===== config.mk =====
export PLATFORM = asap7
export DESIGN_NAME = scratchpad_portb_arbiter
export DESIGN_NICKNAME = d
export VERILOG_FILES = /design/src/rtl/scratchpad_portb_arbiter.sv
export SDC_FILE = /design/constraint.sdc
export NUM_CORES = 1
export LEC_CHECK = 0
export BUFFER_PORTS_ARGS = -buffer_cell BUFx4_ASAP7_75t_R
export CAP_MARGIN = 0
export CORE_MARGIN = 1
export CORE_UTILIZATION = 48
export CORNER = BC
export CTS_BUF_LIST = BUFx8_ASAP7_75t_R
export DETAILED_ROUTE_END_ITERATION = 10
export MAX_ROUTING_LAYER = M5
export PLACE_DENSITY = 0.94
export SYNTH_ARGS = -nofsm -noshare
export SYNTH_HDL_FRONTEND = slang
export SYNTH_SLANG_ARGS = --single-unit

===== constraint.sdc =====
# times in ps, capacitances in fF
create_clock -name clk -period 305 [get_ports clk]
set_input_delay 0 -clock clk [delete_from_list [all_inputs] [get_ports clk]]
set_output_delay 0 -clock clk [all_outputs]
set_load 5 [all_outputs]

===== src/rtl/scratchpad_portb_arbiter.sv =====
`default_nettype none
// +----------------------------------------------------------------------------+
// | scratchpad_portb_arbiter: round-robin/locked-burst arbiter for Port B,     |
// | with registered issue and per-requester read-data return.  Rev 1.0         |
// +----------------------------------------------------------------------------+
module scratchpad_portb_arbiter #(
  parameter int NUM_REQ    = 4,
  parameter int ADDR_WIDTH = 13,
  parameter int DATA_WIDTH = 32,
  parameter int RD_LATENCY = 1
) (
  input  logic                           clk,
  input  logic                           rst_n,
  input  logic [NUM_REQ-1:0]             req_valid,
  output logic [NUM_REQ-1:0]             req_ready,
  input  logic [NUM_REQ-1:0]             req_we,
  input  logic [NUM_REQ-1:0]             req_lock,
  input  logic [NUM_REQ*ADDR_WIDTH-1:0]  req_addr,
  input  logic [NUM_REQ*DATA_WIDTH-1:0]  req_wdata,
  output logic [NUM_REQ-1:0]             rsp_valid,
  output logic [DATA_WIDTH-1:0]          rsp_data,
  output logic                           sp_en_b,
  output logic                           sp_we_b,
  output logic [ADDR_WIDTH-1:0]          sp_addr_b,
  output logic [DATA_WIDTH-1:0]          sp_din_b,
  input  logic [DATA_WIDTH-1:0]          sp_dout_b
);

  localparam int ID_W = (NUM_REQ > 1) ? $clog2(NUM_REQ) : 1;

  typedef enum logic [0:0] {
    ST_ARB    = 1'b0,
    ST_LOCKED = 1'b1
  } state_e;

  state_e                  state_q, state_d;
  logic [ID_W-1:0]         ptr_q, ptr_d;
  logic [ID_W-1:0]         owner_q, owner_d;
  logic                    sp_en_q, sp_en_d;
  logic                    sp_we_q, sp_we_d;
  logic [ADDR_WIDTH-1:0]   sp_addr_q, sp_addr_d;
  logic [DATA_WIDTH-1:0]   sp_din_q, sp_din_d;
  logic [ID_W-1:0]         iss_id_q, iss_id_d;
  logic [RD_LATENCY-1:0]            rd_vld_q, rd_vld_d;
  logic [RD_LATENCY-1:0][ID_W-1:0]  rd_id_q, rd_id_d;

  logic [ADDR_WIDTH-1:0]   addr_arr  [NUM_REQ];
  logic [DATA_WIDTH-1:0]   wdata_arr [NUM_REQ];
  logic                    grant_vld;
  logic [ID_W-1:0]         grant_idx;
  logic [ID_W:0]           cand;
  logic [ID_W-1:0]         grant_nxt;
  logic                    accept;

  for (genvar gi = 0; gi < NUM_REQ; gi++) begin : g_unpack
    assign addr_arr[gi]  = req_addr[gi*ADDR_WIDTH +: ADDR_WIDTH];
    assign wdata_arr[gi] = req_wdata[gi*DATA_WIDTH +: DATA_WIDTH];
  end

  // Rotating search starting at the pointer; a locked owner bypasses the search.
  always_comb begin
    grant_vld = 1'b0;
    grant_idx = '0;
    cand      = '0;
    if (state_q == ST_LOCKED) begin
      grant_vld = req_valid[owner_q];
      grant_idx = owner_q;
    end else begin
      for (int k = 0; k < NUM_REQ; k++) begin
        cand = {1'b0, ptr_q} + (ID_W+1)'(k);
        if (cand >= (ID_W+1)'(NUM_REQ)) cand = cand - (ID_W+1)'(NUM_REQ);
        if (!grant_vld && req_valid[cand[ID_W-1:0]]) begin
          grant_vld = 1'b1;
          grant_idx = cand[ID_W-1:0];
        end
      end
    end
  end

  always_comb begin
    req_ready = '0;
    if (grant_vld && rst_n) req_ready[grant_idx] = 1'b1;
  end

  assign accept    = |req_ready;
  assign grant_nxt = (grant_idx == ID_W'(NUM_REQ-1)) ? '0 : grant_idx + 1'b1;

  always_comb begin
    state_d = state_q;
    ptr_d   = ptr_q;
    owner_d = owner_q;
    if (accept) begin
      case (state_q)
        ST_ARB: begin
          ptr_d = grant_nxt;
          if (req_lock[grant_idx]) begin
            owner_d = grant_idx;
            state_d = ST_LOCKED;
          end
        end
        ST_LOCKED: begin
          if (!req_lock[grant_idx]) begin
            ptr_d   = grant_nxt;
            state_d = ST_ARB;
          end
        end
        default: state_d = ST_ARB;
      endcase
    end
  end

  always_comb begin
    sp_en_d   = accept;
    sp_we_d   = accept & req_we[grant_idx];
    sp_addr_d = accept ? addr_arr[grant_idx]  : sp_addr_q;
    sp_din_d  = accept ? wdata_arr[grant_idx] : sp_din_q;
    iss_id_d  = accept ? grant_idx : iss_id_q;
  end

  // Tag pipeline starts at the issue cycle so its tail lines up with sp_dout_b.
  always_comb begin
    rd_vld_d    = '0;
    rd_id_d     = rd_id_q;
    rd_vld_d[0] = sp_en_q & ~sp_we_q;
    rd_id_d[0]  = iss_id_q;
    for (int i = 1; i < RD_LATENCY; i++) begin
      rd_vld_d[i] = rd_vld_q[i-1];
      rd_id_d[i]  = rd_id_q[i-1];
    end
  end

  always_ff @(posedge clk or negedge rst_n) begin
    if (!rst_n) begin
      state_q   <= ST_ARB;
      ptr_q     <= '0;
      owner_q   <= '0;
      sp_en_q   <= 1'b0;
      sp_we_q   <= 1'b0;
      sp_addr_q <= '0;
      sp_din_q  <= '0;
      iss_id_q  <= '0;
      rd_vld_q  <= '0;
      rd_id_q   <= '0;
    end else begin
      state_q   <= state_d;
      ptr_q     <= ptr_d;
      owner_q   <= owner_d;
      sp_en_q   <= sp_en_d;
      sp_we_q   <= sp_we_d;
      sp_addr_q <= sp_addr_d;
      sp_din_q  <= sp_din_d;
      iss_id_q  <= iss_id_d;
      rd_vld_q  <= rd_vld_d;
      rd_id_q   <= rd_id_d;
    end
  end

  always_comb begin
    rsp_valid = '0;
    if (rd_vld_q[RD_LATENCY-1]) rsp_valid[rd_id_q[RD_LATENCY-1]] = 1'b1;
  end

  assign rsp_data  = sp_dout_b;
  assign sp_en_b   = sp_en_q;
  assign sp_we_b   = sp_we_q;
  assign sp_addr_b = sp_addr_q;
  assign sp_din_b  = sp_din_q;

endmodule
`default_nettype wire


==> load_flow_metrics.sql, run 1 <==
INSERT INTO impl_metrics (metric_group, metric, value, unit) VALUES
('timing', 'tightest_slew', '143', 'ps'),
('setup_path', 'cp_data_required_time', '340', 'ps'),
('detailed_routing', 'drt-vias-per-instance', '6.89', ''),
('cts', 'cell_at_the_root_of_the_clock_tree', 'BUFx8_ASAP7_75t_R', ''),
('detailed_routing', 'initialDrtViolationCount', '99', ''),
('placement', 'dp_hpwl', '1.48', 'mm'),
('floorplan', 'coreArea', '151', 'um2'),
('cts', 'tritoncts.num_buffers', '9', ''),
('power', 'max-vdd-ir-drop', '9.95', 'mV'),
('cts', 'cts_num_sinks', '57', ''),
('cts', 'cts_repair_resize_count', '0', ''),
('yosys', 'synth_top_area_frac', '0.289', ''),
('global_routing', 'grt_pass1_wl', '3.21', 'mm'),
('yosys', 'flip_flop_and_latch_count_after_synthesis', '57', ''),
('layout', 'areaGrowthSynthToFinish', '44.4', '%'),
('yosys', 'postSynth.asyncResetShare', '1.00', ''),
('timing', 'timing.slew.headroom', '0.553', ''),
('setup_path', 'timing.critical_path.fanout_max', '48', ''),
('floorplan', 'dieArea', '209', 'um2'),
('setup_path', 'criticalPathCategory', 'reg -> reg', ''),
('power', 'p_switching', '1.42', 'mW'),
('layout', 'fin_util', '0.715', ''),
('detailed_routing', 'route.antenna.remaining_nets', '0', ''),
('detailed_routing', 'detail_route.wl_per_cell', '2.05', 'um'),
('cts', 'clkLatencyLatePin', '40', 'ps'),
('placement', 'place_inst', '878', ''),
('detailed_routing', 'wl_m4', '304', 'um'),
('power', 'power_frac_clock', '0.091', ''),
('cts', 'max-clock-path-buffers', '2', ''),
('yosys', 'synth.top_cells.by_area', 'DFFASRHQNx1_ASAP7_75t_R 29%, AOI211x1_ASAP7_75t_R 21%, AND3x1_ASAP7_75t_R 12%', ''),
('power', 'pwr_density_cell', '28700', 'mW/mm2'),
('cts', 'tritoncts', 'built', ''),
('power', 'switching_power_as_a_share_of_total_power', '0.460', ''),
('timing', 'final_period_minus_worst_setup_slack', '305', 'ps'),
('floorplan', 'die_width', '14.5', 'um'),
('timing', 'tns', '-0.0852', 'ps'),
('outcome', 'run_status', 'complete, but fails checks', ''),
('detailed_routing', 'uppermost_layer_routed', 'M5', ''),
('timing', 'timing.final.hold_violations', '0', ''),
('yosys', 'syn_inst', '560', ''),
('layout', 'fin_area', '108', 'um2'),
('placement', 'dpl-instance-area', '98.5', 'um2'),
('timing', 'post-route-period-util', '1.00', ''),
('outcome', 'failing_checks', 'setup timing', ''),
('layout', 'layout.nets', '1119', ''),
('timing', 'worst_clock_skew', '2.28', 'ps'),
('detailed_routing', 'post-route-drc-count', '0', ''),
('global_routing', 'grt-ovfl-total', '0', ''),
('yosys', 'syn-mean-instance-area', '0.133', 'um2'),
('timing', 'achievable-frequency', '3280', 'MHz'),
('layout', 'fillerInstances', '678', ''),
('detailed_routing', 'firstDrtPassIters', '4', ''),
('floorplan', 'rows', '45', ''),
('hold_path', 'worst_hold_path_type', 'in -> out', ''),
('timing', 'finalWorstSetupSlack', '-0.0852', 'ps'),
('run', 'cap_violations', '0', ''),
('global_routing', 'first_global_vias', '6604', ''),
('setup_path', 'start_kind', 'flip-flop', ''),
('floorplan', 'floorplan.initialDensity', '0.495', ''),
('layout', 'layoutNonFillerInstCount', '988', ''),
('floorplan', 'dieHeight', '14.5', 'um'),
('detailed_routing', 'num_vias', '6809', ''),
('global_routing', 'gr-usage-all-layers', '0.154', ''),
('cts', 'clock_tree.htree_level_count', '3', ''),
('placement', 'finalWeightedCongestion', '0.662', ''),
('layout', 'antenna_cells', '0', ''),
('layout', 'post_route_cells_drive_above_1_share', '0.499', ''),
('yosys', 'synth_top_cell_by_area', 'DFFASRHQNx1_ASAP7_75t_R', ''),
('detailed_routing', 'routed-wl-m3', '951', 'um'),
('yosys', 'area_of_the_mapped_netlist', '74.7', 'um2'),
('timing', 'report.final.setup_viol', '1', '');
## cells in the final DEF, fill, tap and decap left out, drive strengths merged, types with 7 or more instances in the layout
cell / netlist / final
DFFASRHQN: 57 / 57
INV: 63 / 69
BUF: 87 / 362
AOI21: 48 / 48
AOI211: 91 / 91
AO21: 60 / 60
NAND2: 10 / 10
AND3: 104 / 104
AND2: 8 / 8
TIEHI: 1 / 57
OA21: 7 / 7
## power by group through the flow
stage | Combinational (mW) | Sequential (mW) | Clock [mW]
final | 2.26 | 0.559 | 0.282
after global routing | 2.34 | 0.565 | 0.295
after CTS | 2.23 | 0.560 | 0.284
after detailed placement | 2.10 | 0.566 | 0
after global placement | 2.08 | 0.562 | 0
after floorplan | 1.85 | 0.545 | 0
## layer usage
metal | GRT usage | vias to the layer above
M4 | 0.0534 | 207
M7 | - | -
M1 | - | 2575
M6 | - | 0
M5 | 0.0485 | 0
M3 | 0.233 | 562
M2 | 0.245 | 3465
## path summary, 6_finish.rpt
check	start	end	slack [ps]	depth (start not counted)
max reg2reg	ptr_q[1]	sp_addr_b[4]	-0.09	10
min in group asynchronous	rst_n	iss_id_q[0]	10	3
min	sp_dout_b[13]	rsp_data[13]	0.1	0
min reg2reg	iss_id_q[0]	rd_id_q[0]	33	1
max	ptr_q[1]	sp_addr_b[4]	-0.09	10
max in group asynchronous	rst_n	sp_addr_b[6]	264	3
## cells by family after synthesis
logic type | after synthesis | share of synthesized area
and+or+nand+nor | 134 | 0.160
DFF | 57 | 0.289
AOI/OAI and AO/OA | 217 | 0.395
other | 1 | 0.000586
buffers and inverters | 150 | 0.153
xor gates and xnor gates | 1 | 0.00234
## worst max-delay path: stages (launching register included)
cell	delay, ps
DFFASRHQNx1_ASAP7_75t_R	60
INVx2_ASAP7_75t_R	15
OA211x2_ASAP7_75t_R	24
OA21x2_ASAP7_75t_R	17
AO21x1_ASAP7_75t_R	19
AO21x2_ASAP7_75t_R	31
BUFx24_ASAP7_75t_R	27
AOI211x1_ASAP7_75t_R	24
AOI211x1_ASAP7_75t_R	12
BUFx2_ASAP7_75t_R	19
AO21x2_ASAP7_75t_R	17
## synth_stat cells (2+ instances only)
cell type	n
NAND2x1_ASAP7_75t_R	8
BUFx6f_ASAP7_75t_R	6
DFFASRHQNx1_ASAP7_75t_R	57
OAI21x1_ASAP7_75t_R	2
AO21x2_ASAP7_75t_R	46
OA211x2_ASAP7_75t_R	6
BUFx4f_ASAP7_75t_R	5
BUFx2_ASAP7_75t_R	54
NAND2x2_ASAP7_75t_R	2
INVx1_ASAP7_75t_R	59
AOI21x1_ASAP7_75t_R	48
OR2x2_ASAP7_75t_R	4
OR3x1_ASAP7_75t_R	2
AND3x1_ASAP7_75t_R	104
AOI211x1_ASAP7_75t_R	91
AO221x1_ASAP7_75t_R	2
INVx2_ASAP7_75t_R	3
BUFx3_ASAP7_75t_R	14
AO21x1_ASAP7_75t_R	14
OA21x2_ASAP7_75t_R	7
BUFx12f_ASAP7_75t_R	7
AND2x2_ASAP7_75t_R	8
OR4x1_ASAP7_75t_R	3
## layout make-up
cell class,instances,area [um2],area share
tie,57,2.49,0.0231
clock inverter,7,0.846,0.00784
sequential,57,21.6,0.200
multi-input combinational,352,41.6,0.386
timing repair buffer,353,34.2,0.317
clock buffer,9,1.57,0.0146
inverter,63,2.86,0.0265
tap,90,2.62,0.0243
## repair_timing
| action | CTS | global route |
|---|---|---|
| setup endpoints to repair | 0 | 12 |
| setup buffers | 0 | 1 |
| hold buffers | 93 | 0 |
| endpoints found under the hold margin | 47 | 0 |
## metrics by stage
stage / hold slack [ps] / power [mW]
2_1_floorplan: -16.9 / 2.40
3_3_place_gp: 0.118 / 2.64
3_5_place_dp: 0.118 / 2.67
4_1_cts: 0.118 / 3.08
5_1_grt: 0.0516 / 3.20
6_report: 0.102 / 3.10
## registers in the layout, indices dropped and copies added, names as in the netlist
signal / count
sp_din_b: 32
sp_addr_b: 13
iss_id_q: 2
owner_q: 2
ptr_q: 2
rd_id_q: 2
rd_vld_q: 1
sp_en_b: 1
sp_we_b: 1
state_q: 1
No activity file was read; power rests on OpenSTA's default activity.
==> run 2, diff against run 1 <==
--- a/config.mk
+++ b/config.mk
@@ -5,6 +5,7 @@
 export SDC_FILE = /design/constraint.sdc
 export NUM_CORES = 1
 export LEC_CHECK = 0
+export ABC_CLOCK_PERIOD_IN_PS = 335
 export BUFFER_PORTS_ARGS = -buffer_cell BUFx4_ASAP7_75t_R
 export CAP_MARGIN = 0
 export CORE_MARGIN = 1
==> constraint.sdc (replaced) <==
# times in ps, capacitances in fF
create_clock -name clk -period 335 [get_ports clk]
set_input_delay 0 -clock clk [delete_from_list [all_inputs] [get_ports clk]]
set_output_delay 0 -clock clk [all_outputs]
set_load 5 [all_outputs]
==> load_flow_metrics.sql, run 2 (synthesis gave the netlist of run 1 again) <==
INSERT INTO impl_metrics (metric_group, metric, value, unit) VALUES
('placement', 'dpl-instance-area', '98.7', 'um2'),
('timing', 'timing.final.hold_violations', '0', ''),
('detailed_routing', 'routed-wl-m3', '940', 'um'),
('layout', 'layoutNonFillerInstCount', '990', ''),
('floorplan', 'dieArea', '209', 'um2'),
('layout', 'mostFrequentLayoutCell', 'BUFx4_ASAP7_75t_R', ''),
('hold_path', 'worst_hold_path_type', 'in -> out', ''),
('setup_path', 'timing.critical_path.fanout_max', '45', ''),
('setup_path', 'start_kind', 'flip-flop', ''),
('power', 'pwr_density_cell', '26200', 'mW/mm2'),
('timing', 'timing.slew.headroom', '0.600', ''),
('global_routing', 'first_global_vias', '6701', ''),
('cts', 'clkTransAtPathRegs', '10', 'ps'),
('cts', 'postCtsSetupRepairBufs', '0', ''),
('setup_path', 'critPathBufInv', '2', ''),
('detailed_routing', 'route.antenna.remaining_nets', '0', ''),
('timing', 'report.final.setup_viol', '0', ''),
('setup_path', 'cp_data_arrival_time', '315', 'ps'),
('global_routing', 'grt-ovfl-total', '0', ''),
('floorplan', 'floorplan.initialDensity', '0.495', ''),
('cts', 'max-clock-path-buffers', '2', ''),
('global_routing', 'grt_pass1_wl', '3.24', 'mm'),
('global_routing', 'gr-usage-all-layers', '0.155', ''),
('layout', 'antenna_cells', '0', ''),
('global_routing', 'pin_count_of_the_biggest_net_entering_global_routing', '58', ''),
('hold_path', 'hold_start', 'sp_dout_b[13]', ''),
('setup_path', 'cp_common_cell', 'AND3x1_ASAP7_75t_R', ''),
('placement', 'place_inst', '883', ''),
('cts', 'tritoncts', 'built', ''),
('detailed_routing', 'wl_m4', '303', 'um'),
('timing', 'max_slew_violation_count', '0', ''),
('detailed_routing', 'drt-vias-per-instance', '6.92', ''),
('cts', 'cts_repair_resize_count', '0', ''),
('cts', 'cts_num_sinks', '57', ''),
('layout', 'largest_register_ffs', '32', ''),
('detailed_routing', 'num_vias', '6846', ''),
('timing', 'tns', '0', 'ps'),
('timing', 'post-route-period-util', '0.941', ''),
('setup_path', 'critPathCaptureType', 'output pin', ''),
('setup_path', 'worst_r2r_path_depth', '10', ''),
('layout', 'most-common-layout-cells', '248 x BUFx4_ASAP7_75t_R, 104 x AND3x1_ASAP7_75t_R, 91 x AOI211x1_ASAP7_75t_R, 91 x BUFx2_ASAP7_75t_R, 58 x INVx1_ASAP7_75t_R', ''),
('cts', 'cell_at_the_root_of_the_clock_tree', 'BUFx8_ASAP7_75t_R', ''),
('power', 'switching_power_as_a_share_of_total_power', '0.457', ''),
('layout', 'layout.nets', '1121', ''),
('outcome', 'run_status', 'finished clean', ''),
('power', 'power.share.combinational', '0.727', ''),
('setup_path', 'cells_along_the_critical_path', 'NAND2x1 > AO21x1 > AND3x1 > OAI21x1 > NAND2x2 > BUFx24 > AND3x1 > BUFx4', ''),
('placement', 'placement.io_buffers', '248', ''),
('layout', 'post_route_cells_drive_above_1_share', '0.500', ''),
('power', 'pwr-share-seq', '0.181', ''),
('setup_path', 'r2r_end', 'sp_din_b[15]', ''),
('power', 'p_switching', '1.29', 'mW'),
('floorplan', 'rows', '45', ''),
('floorplan', 'pin_count', '313', ''),
('timing', 'rsz0062_at_grt', 'no', ''),
('detailed_routing', 'uppermost_layer_routed', 'M5', ''),
('floorplan', 'coreArea', '151', 'um2'),
('power', 'static-leakage-power', '55.0', 'nW'),
('cts', 'clkLatencyLatePin', '40', 'ps'),
('timing', 'tightest_slew', '128', 'ps'),
('detailed_routing', 'firstDrtPassIters', '4', ''),
('layout', 'areaGrowthSynthToFinish', '44.1', '%'),
('detailed_routing', 'initialDrtViolationCount', '170', ''),
('cts', 'tritoncts.num_buffers', '9', ''),
('run', 'cap_violations', '0', ''),
('placement', 'finalWeightedCongestion', '0.663', ''),
('floorplan', 'dieHeight', '14.5', 'um'),
('detailed_routing', 'wirelength', '2.05', 'mm'),
('setup_path', 'cp.depth', '8', ''),
('timing', 'achievable-frequency', '3170', 'MHz'),
('setup_path', 'criticalPathCategory', 'reg -> out', ''),
('layout', 'fin_area', '108', 'um2'),
('timing', 'worst_clock_skew', '1.80', 'ps'),
('power', 'max-vdd-ir-drop', '9.70', 'mV'),
('setup_path', 'critical_path.top_delay_family', 'simple AND/OR/NAND/NOR gates', ''),
('detailed_routing', 'm2_length', '641', 'um'),
('hold_path', 'min_delay_path_depth', '0', ''),
('hold_path', 'hold-path-endpoint', 'rsp_data[13]', ''),
('power', 'power_report.internal_total', '1.53', 'mW'),
('placement', 'dp_hpwl', '1.50', 'mm'),
('detailed_routing', 'detail_route.wl_per_cell', '2.07', 'um'),
('setup_path', 'cp_data_required_time', '335', 'ps'),
('setup_path', 'startpoint_of_the_most_critical_setup_path', 'ptr_q[0]', ''),
('setup_path', 'slowest_stage_cell_on_the_critical_path', 'DFFASRHQNx1_ASAP7_75t_R', ''),
('timing', 'final_period_minus_worst_setup_slack', '315', 'ps'),
('cts', 'hold_buffers', '91', ''),
('detailed_routing', 'post-route-drc-count', '0', ''),
('power', 'power_frac_clock', '0.092', ''),
('setup_path', 'worst_reg_to_reg_setup_slack', '24', 'ps'),
('setup_path', 'cpPeakStageDelay', '63', 'ps'),
('cts', 'clock_tree.htree_level_count', '3', ''),
('floorplan', 'die_width', '14.5', 'um'),
('setup_path', 'worstReg2RegStart', 'ptr_q[0]', '');
==> run 2: per-layer routing <==
layer  vias up  track usage
M1        2579            -
M2        3509        0.250
M3         542        0.227
M4         216       0.0573
M5           0       0.0519
M6           0            -
M7           -            -
==> run 2: worst max-delay path by stage <==
stage	endpoint
2_1_floorplan	sp_din_b[4]
4_1_cts	req_ready[3]
6_report	req_ready[0]
3_3_place_gp	owner_q[0]
5_1_grt	req_ready[0]
3_5_place_dp	sp_din_b[13]
==> run 2: worst register-to-register path, delay by kind of cell (launching register included) <==
| family | cells | stage delay, ps |
|---|---|---|
| AOI/OAI and AO/OA | 5 | 114 |
| buffers and inverters | 2 | 49 |
| DFF | 1 | 63 |
| and+or+nand+nor | 3 | 72 |
==> run 2: final cells by class <==
cell class / instances / area [um2]
tie cells: 57 / 2.49
clock inverters: 5 / 0.350
well taps: 90 / 2.62
inverters: 63 / 2.86
repair buffers: 355 / 34.1
multi-input cells: 352 / 41.6
clock buffers: 11 / 1.92
flip-flops and latches: 57 / 21.6
fillers: 695 / 43.3
==> run 2: power by group through the flow <==
stage / registers [mW] / clock network, mW / logic (mW)
finish: 0.510 / 0.260 / 2.05
global route: 0.517 / 0.273 / 2.13
CTS: 0.511 / 0.264 / 2.04
detailed placement: 0.515 / 0 / 1.92
global placement: 0.513 / 0 / 1.90
floorplan: 0.497 / 0 / 1.69
==> run 2: through the flow <==
| step | hold slack [ps] | setup WS (ps) | util | power (mW) |
|---|---|---|---|---|
| floorplan | -16.9 | 92.8 | - | 2.19 |
| global placement | 0.118 | 61.0 | 0.654 | 2.41 |
| detailed placement | 0.118 | 57.1 | 0.654 | 2.44 |
| CTS | 0.118 | 34.4 | 0.713 | 2.81 |
| global route | 0.0516 | 9.02 | 0.713 | 2.92 |
| finish | 0.102 | 19.9 | 0.713 | 2.82 |
==> run 3, diff against run 2 <==
--- a/config.mk
+++ b/config.mk
@@ -8,13 +8,15 @@
 export ABC_CLOCK_PERIOD_IN_PS = 335
 export BUFFER_PORTS_ARGS = -buffer_cell BUFx4_ASAP7_75t_R
 export CAP_MARGIN = 0
+export CELL_PAD_IN_SITES_DETAIL_PLACEMENT = 2
+export CELL_PAD_IN_SITES_GLOBAL_PLACEMENT = 2
 export CORE_MARGIN = 1
-export CORE_UTILIZATION = 48
+export CORE_UTILIZATION = 28
 export CORNER = BC
 export CTS_BUF_LIST = BUFx8_ASAP7_75t_R
 export DETAILED_ROUTE_END_ITERATION = 10
 export MAX_ROUTING_LAYER = M5
-export PLACE_DENSITY = 0.94
+export PLACE_DENSITY = 0.93
 export SYNTH_ARGS = -nofsm -noshare
 export SYNTH_HDL_FRONTEND = slang
 export SYNTH_SLANG_ARGS = --single-unit
==> load_flow_metrics.sql, run 3 (synthesis gave the netlist of run 1 again) <==
INSERT INTO impl_metrics (metric_group, metric, value, unit) VALUES
('outcome', 'run_status', 'finished clean', ''),
('setup_path', 'worst_r2r_path_depth', '10', ''),
('global_routing', 'first_global_vias', '7079', ''),
('layout', 'fillerInstances', '1647', ''),
('detailed_routing', 'detail_route.wl_per_cell', '2.50', 'um'),
('detailed_routing', 'post-route-drc-count', '0', ''),
('setup_path', 'critPathCaptureType', 'flip-flop', ''),
('layout', 'largest_register_ffs', '32', ''),
('setup_path', 'timing.critical_path.fanout_max', '56', ''),
('run', 'cap_violations', '0', ''),
('timing', 'tns', '0', 'ps'),
('setup_path', 'r2r_end', 'sp_addr_b[4]', ''),
('setup_path', 'start_kind', 'flip-flop', ''),
('detailed_routing', 'firstDrtPassIters', '4', ''),
('setup_path', 'criticalPathCategory', 'reg -> reg', ''),
('power', 'power_frac_clock', '0.092', ''),
('setup_path', 'cp_data_arrival_time', '350', 'ps'),
('cts', 'postCtsSetupRepairBufs', '0', ''),
('power', 'max-vdd-ir-drop', '8.36', 'mV'),
('timing', 'achievable-frequency', '3090', 'MHz'),
('timing', 'post-route-period-util', '0.967', ''),
('layout', 'layoutNonFillerInstCount', '1027', ''),
('floorplan', 'dieHeight', '18.3', 'um'),
('layout', 'multiInputGateArea', '41.6', 'um2'),
('timing', 'tightest_slew', '154', 'ps'),
('placement', 'finalWeightedCongestion', '0.570', ''),
('detailed_routing', 'route.antenna.remaining_nets', '0', ''),
('global_routing', 'gr-usage-all-layers', '0.120', ''),
('cts', 'hold_buffers', '93', ''),
('setup_path', 'cp_data_required_time', '361', 'ps'),
('floorplan', 'pin_count', '313', ''),
('setup_path', 'worstReg2RegStart', 'owner_q[0]', ''),
('cts', 'cts_num_sinks', '57', ''),
('detailed_routing', 'wirelength', '2.57', 'mm'),
('power', 'static-leakage-power', '55.6', 'nW'),
('global_routing', 'grt-ovfl-total', '0', ''),
('power', 'switching_power_as_a_share_of_total_power', '0.461', ''),
('setup_path', 'startpoint_of_the_most_critical_setup_path', 'owner_q[0]', ''),
('placement', 'dpl-instance-area', '100', 'um2'),
('power', 'pwr_density_cell', '26400', 'mW/mm2'),
('layout', 'post_route_cells_drive_above_1_share', '0.504', ''),
('timing', 'worst_clock_skew', '2.31', 'ps'),
('timing', 'final_period_minus_worst_setup_slack', '324', 'ps'),
('layout', 'fin_area', '109', 'um2'),
('cts', 'tritoncts.num_buffers', '9', ''),
('floorplan', 'coreArea', '263', 'um2'),
('detailed_routing', 'drt-vias-per-instance', '6.71', ''),
('power', 'power.share.combinational', '0.731', ''),
('cts', 'tritoncts', 'built', ''),
('layout', 'most-common-layout-cells', '248 x BUFx4_ASAP7_75t_R, 104 x AND3x1_ASAP7_75t_R, 93 x BUFx2_ASAP7_75t_R, 91 x AOI211x1_ASAP7_75t_R, 58 x INVx1_ASAP7_75t_R', ''),
('timing', 'rsz0062_at_grt', 'no', ''),
('layout', 'areaGrowthSynthToFinish', '46.1', '%'),
('hold_path', 'worst_hold_path_type', 'in -> out', ''),
('layout', 'mostFrequentLayoutCell', 'BUFx4_ASAP7_75t_R', ''),
('floorplan', 'die_width', '18.3', 'um'),
('timing', 'timing.slew.headroom', '0.519', ''),
('setup_path', 'worst_reg_to_reg_setup_slack', '11', 'ps'),
('power', 'pwr-share-seq', '0.177', ''),
('cts', 'cts_repair_resize_count', '0', ''),
('detailed_routing', 'num_vias', '6893', ''),
('placement', 'place_inst', '918', ''),
('floorplan', 'floorplan.initialDensity', '0.284', ''),
('placement', 'dp_hpwl', '1.84', 'mm'),
('floorplan', 'dieArea', '336', 'um2'),
('layout', 'layout.nets', '1128', ''),
('cts', 'clock_tree.htree_level_count', '3', ''),
('hold_path', 'hold_start', 'sp_dout_b[8]', ''),
('layout', 'antenna_cells', '0', ''),
('cts', 'cell_at_the_root_of_the_clock_tree', 'BUFx8_ASAP7_75t_R', ''),
('power', 'power_report.internal_total', '1.55', 'mW'),
('global_routing', 'pin_count_of_the_biggest_net_entering_global_routing', '74', ''),
('setup_path', 'critPathCapture', 'sp_addr_b[4]', ''),
('global_routing', 'grt_pass1_wl', '3.96', 'mm'),
('layout', 'seq_area', '21.6', 'um2'),
('floorplan', 'rows', '60', ''),
('cts', 'clkLatencyLatePin', '40', 'ps'),
('cts', 'clkTransAtPathRegs', '11', 'ps'),
('timing', 'report.final.setup_viol', '0', ''),
('power', 'p_switching', '1.33', 'mW'),
('cts', 'max-clock-path-buffers', '2', ''),
('detailed_routing', 'initialDrtViolationCount', '110', ''),
('placement', 'placement.io_buffers', '248', ''),
('timing', 'max_slew_violation_count', '0', ''),
('timing', 'timing.final.hold_violations', '0', '');
[run 3: cell types whose count changed in the layout (fill, tap and decap cells not counted)]
| cell | before | now |
|---|---|---|
| BUFx2_ASAP7_75t_R | 91 | 93 |
| BUFx3_ASAP7_75t_R | 8 | 12 |
| BUFx6f_ASAP7_75t_R | 7 | 8 |
| INVx2_ASAP7_75t_R | 5 | 6 |
| INVx3_ASAP7_75t_R | 4 | 2 |
| INVx4_ASAP7_75t_R | 1 | 2 |
[run 3: power groups by stage]
stage	registers [mW]	logic (mW)	clock network, mW
after floorplan	0.497	1.69	0
after global placement	0.512	1.96	0
after detailed placement	0.516	1.98	0
after CTS	0.510	2.10	0.269
after global routing	0.517	2.20	0.278
final	0.510	2.10	0.264
[run 3: critical path, stage by stage, from the launching register on]
cell and delay, ps:
DFFASRHQNx1_ASAP7_75t_R 53, INVx1_ASAP7_75t_R 18, AO21x1_ASAP7_75t_R 15, AO21x1_ASAP7_75t_R 13, OA21x2_ASAP7_75t_R 17, OA21x2_ASAP7_75t_R 30
INVx2_ASAP7_75t_R 30, BUFx24_ASAP7_75t_R 32, AOI211x1_ASAP7_75t_R 24, BUFx2_ASAP7_75t_R 18, AO21x2_ASAP7_75t_R 11
[run 3: worst min-delay path by stage]
stage / to / slack [ps] / cells past startpoint
floorplan: iss_id_q[0] / -17 / 0
global placement: rsp_data[0] / 0.1 / 0
detailed placement: rsp_data[0] / 0.1 / 0
CTS: rsp_data[0] / 0.1 / 0
global route: rsp_data[2] / 0.05 / 0
finish: rsp_data[8] / 0.1 / 0
[run 3: layout make-up]
class                      count  share of cell area
clock buffer                  11              0.0176
inverter                      63              0.0262
sequential                    57               0.198
tie                           57              0.0228
clock inverter                 5             0.00321
multi-input combinational    352               0.382
timing repair buffer         362               0.318
tap                          120              0.0321
[run 3: metrics by stage]
step | util | power (mW) | hold WS, ps | setup WS, ps
after detailed placement | 0.380 | 2.49 | 0.118 | 47.6
after global placement | 0.380 | 2.47 | 0.118 | 54.7
final | 0.414 | 2.88 | 0.102 | 10.9
after global routing | 0.414 | 2.99 | 0.0451 | 1.01
after CTS | 0.414 | 2.88 | 0.118 | 28.3
after floorplan | - | 2.19 | -16.9 | 92.8
[run 3: per-layer routing]
layer,share of wire,routed length [um],vias up,track usage
M1,-,-,2593,-
M2,0.36,926,3688,0.188
M3,0.49,1250,400,0.189
M4,0.091,234,212,0.0396
M5,0.060,153,0,0.0337
M6,0,0,0,-
M7,0,0,-,-
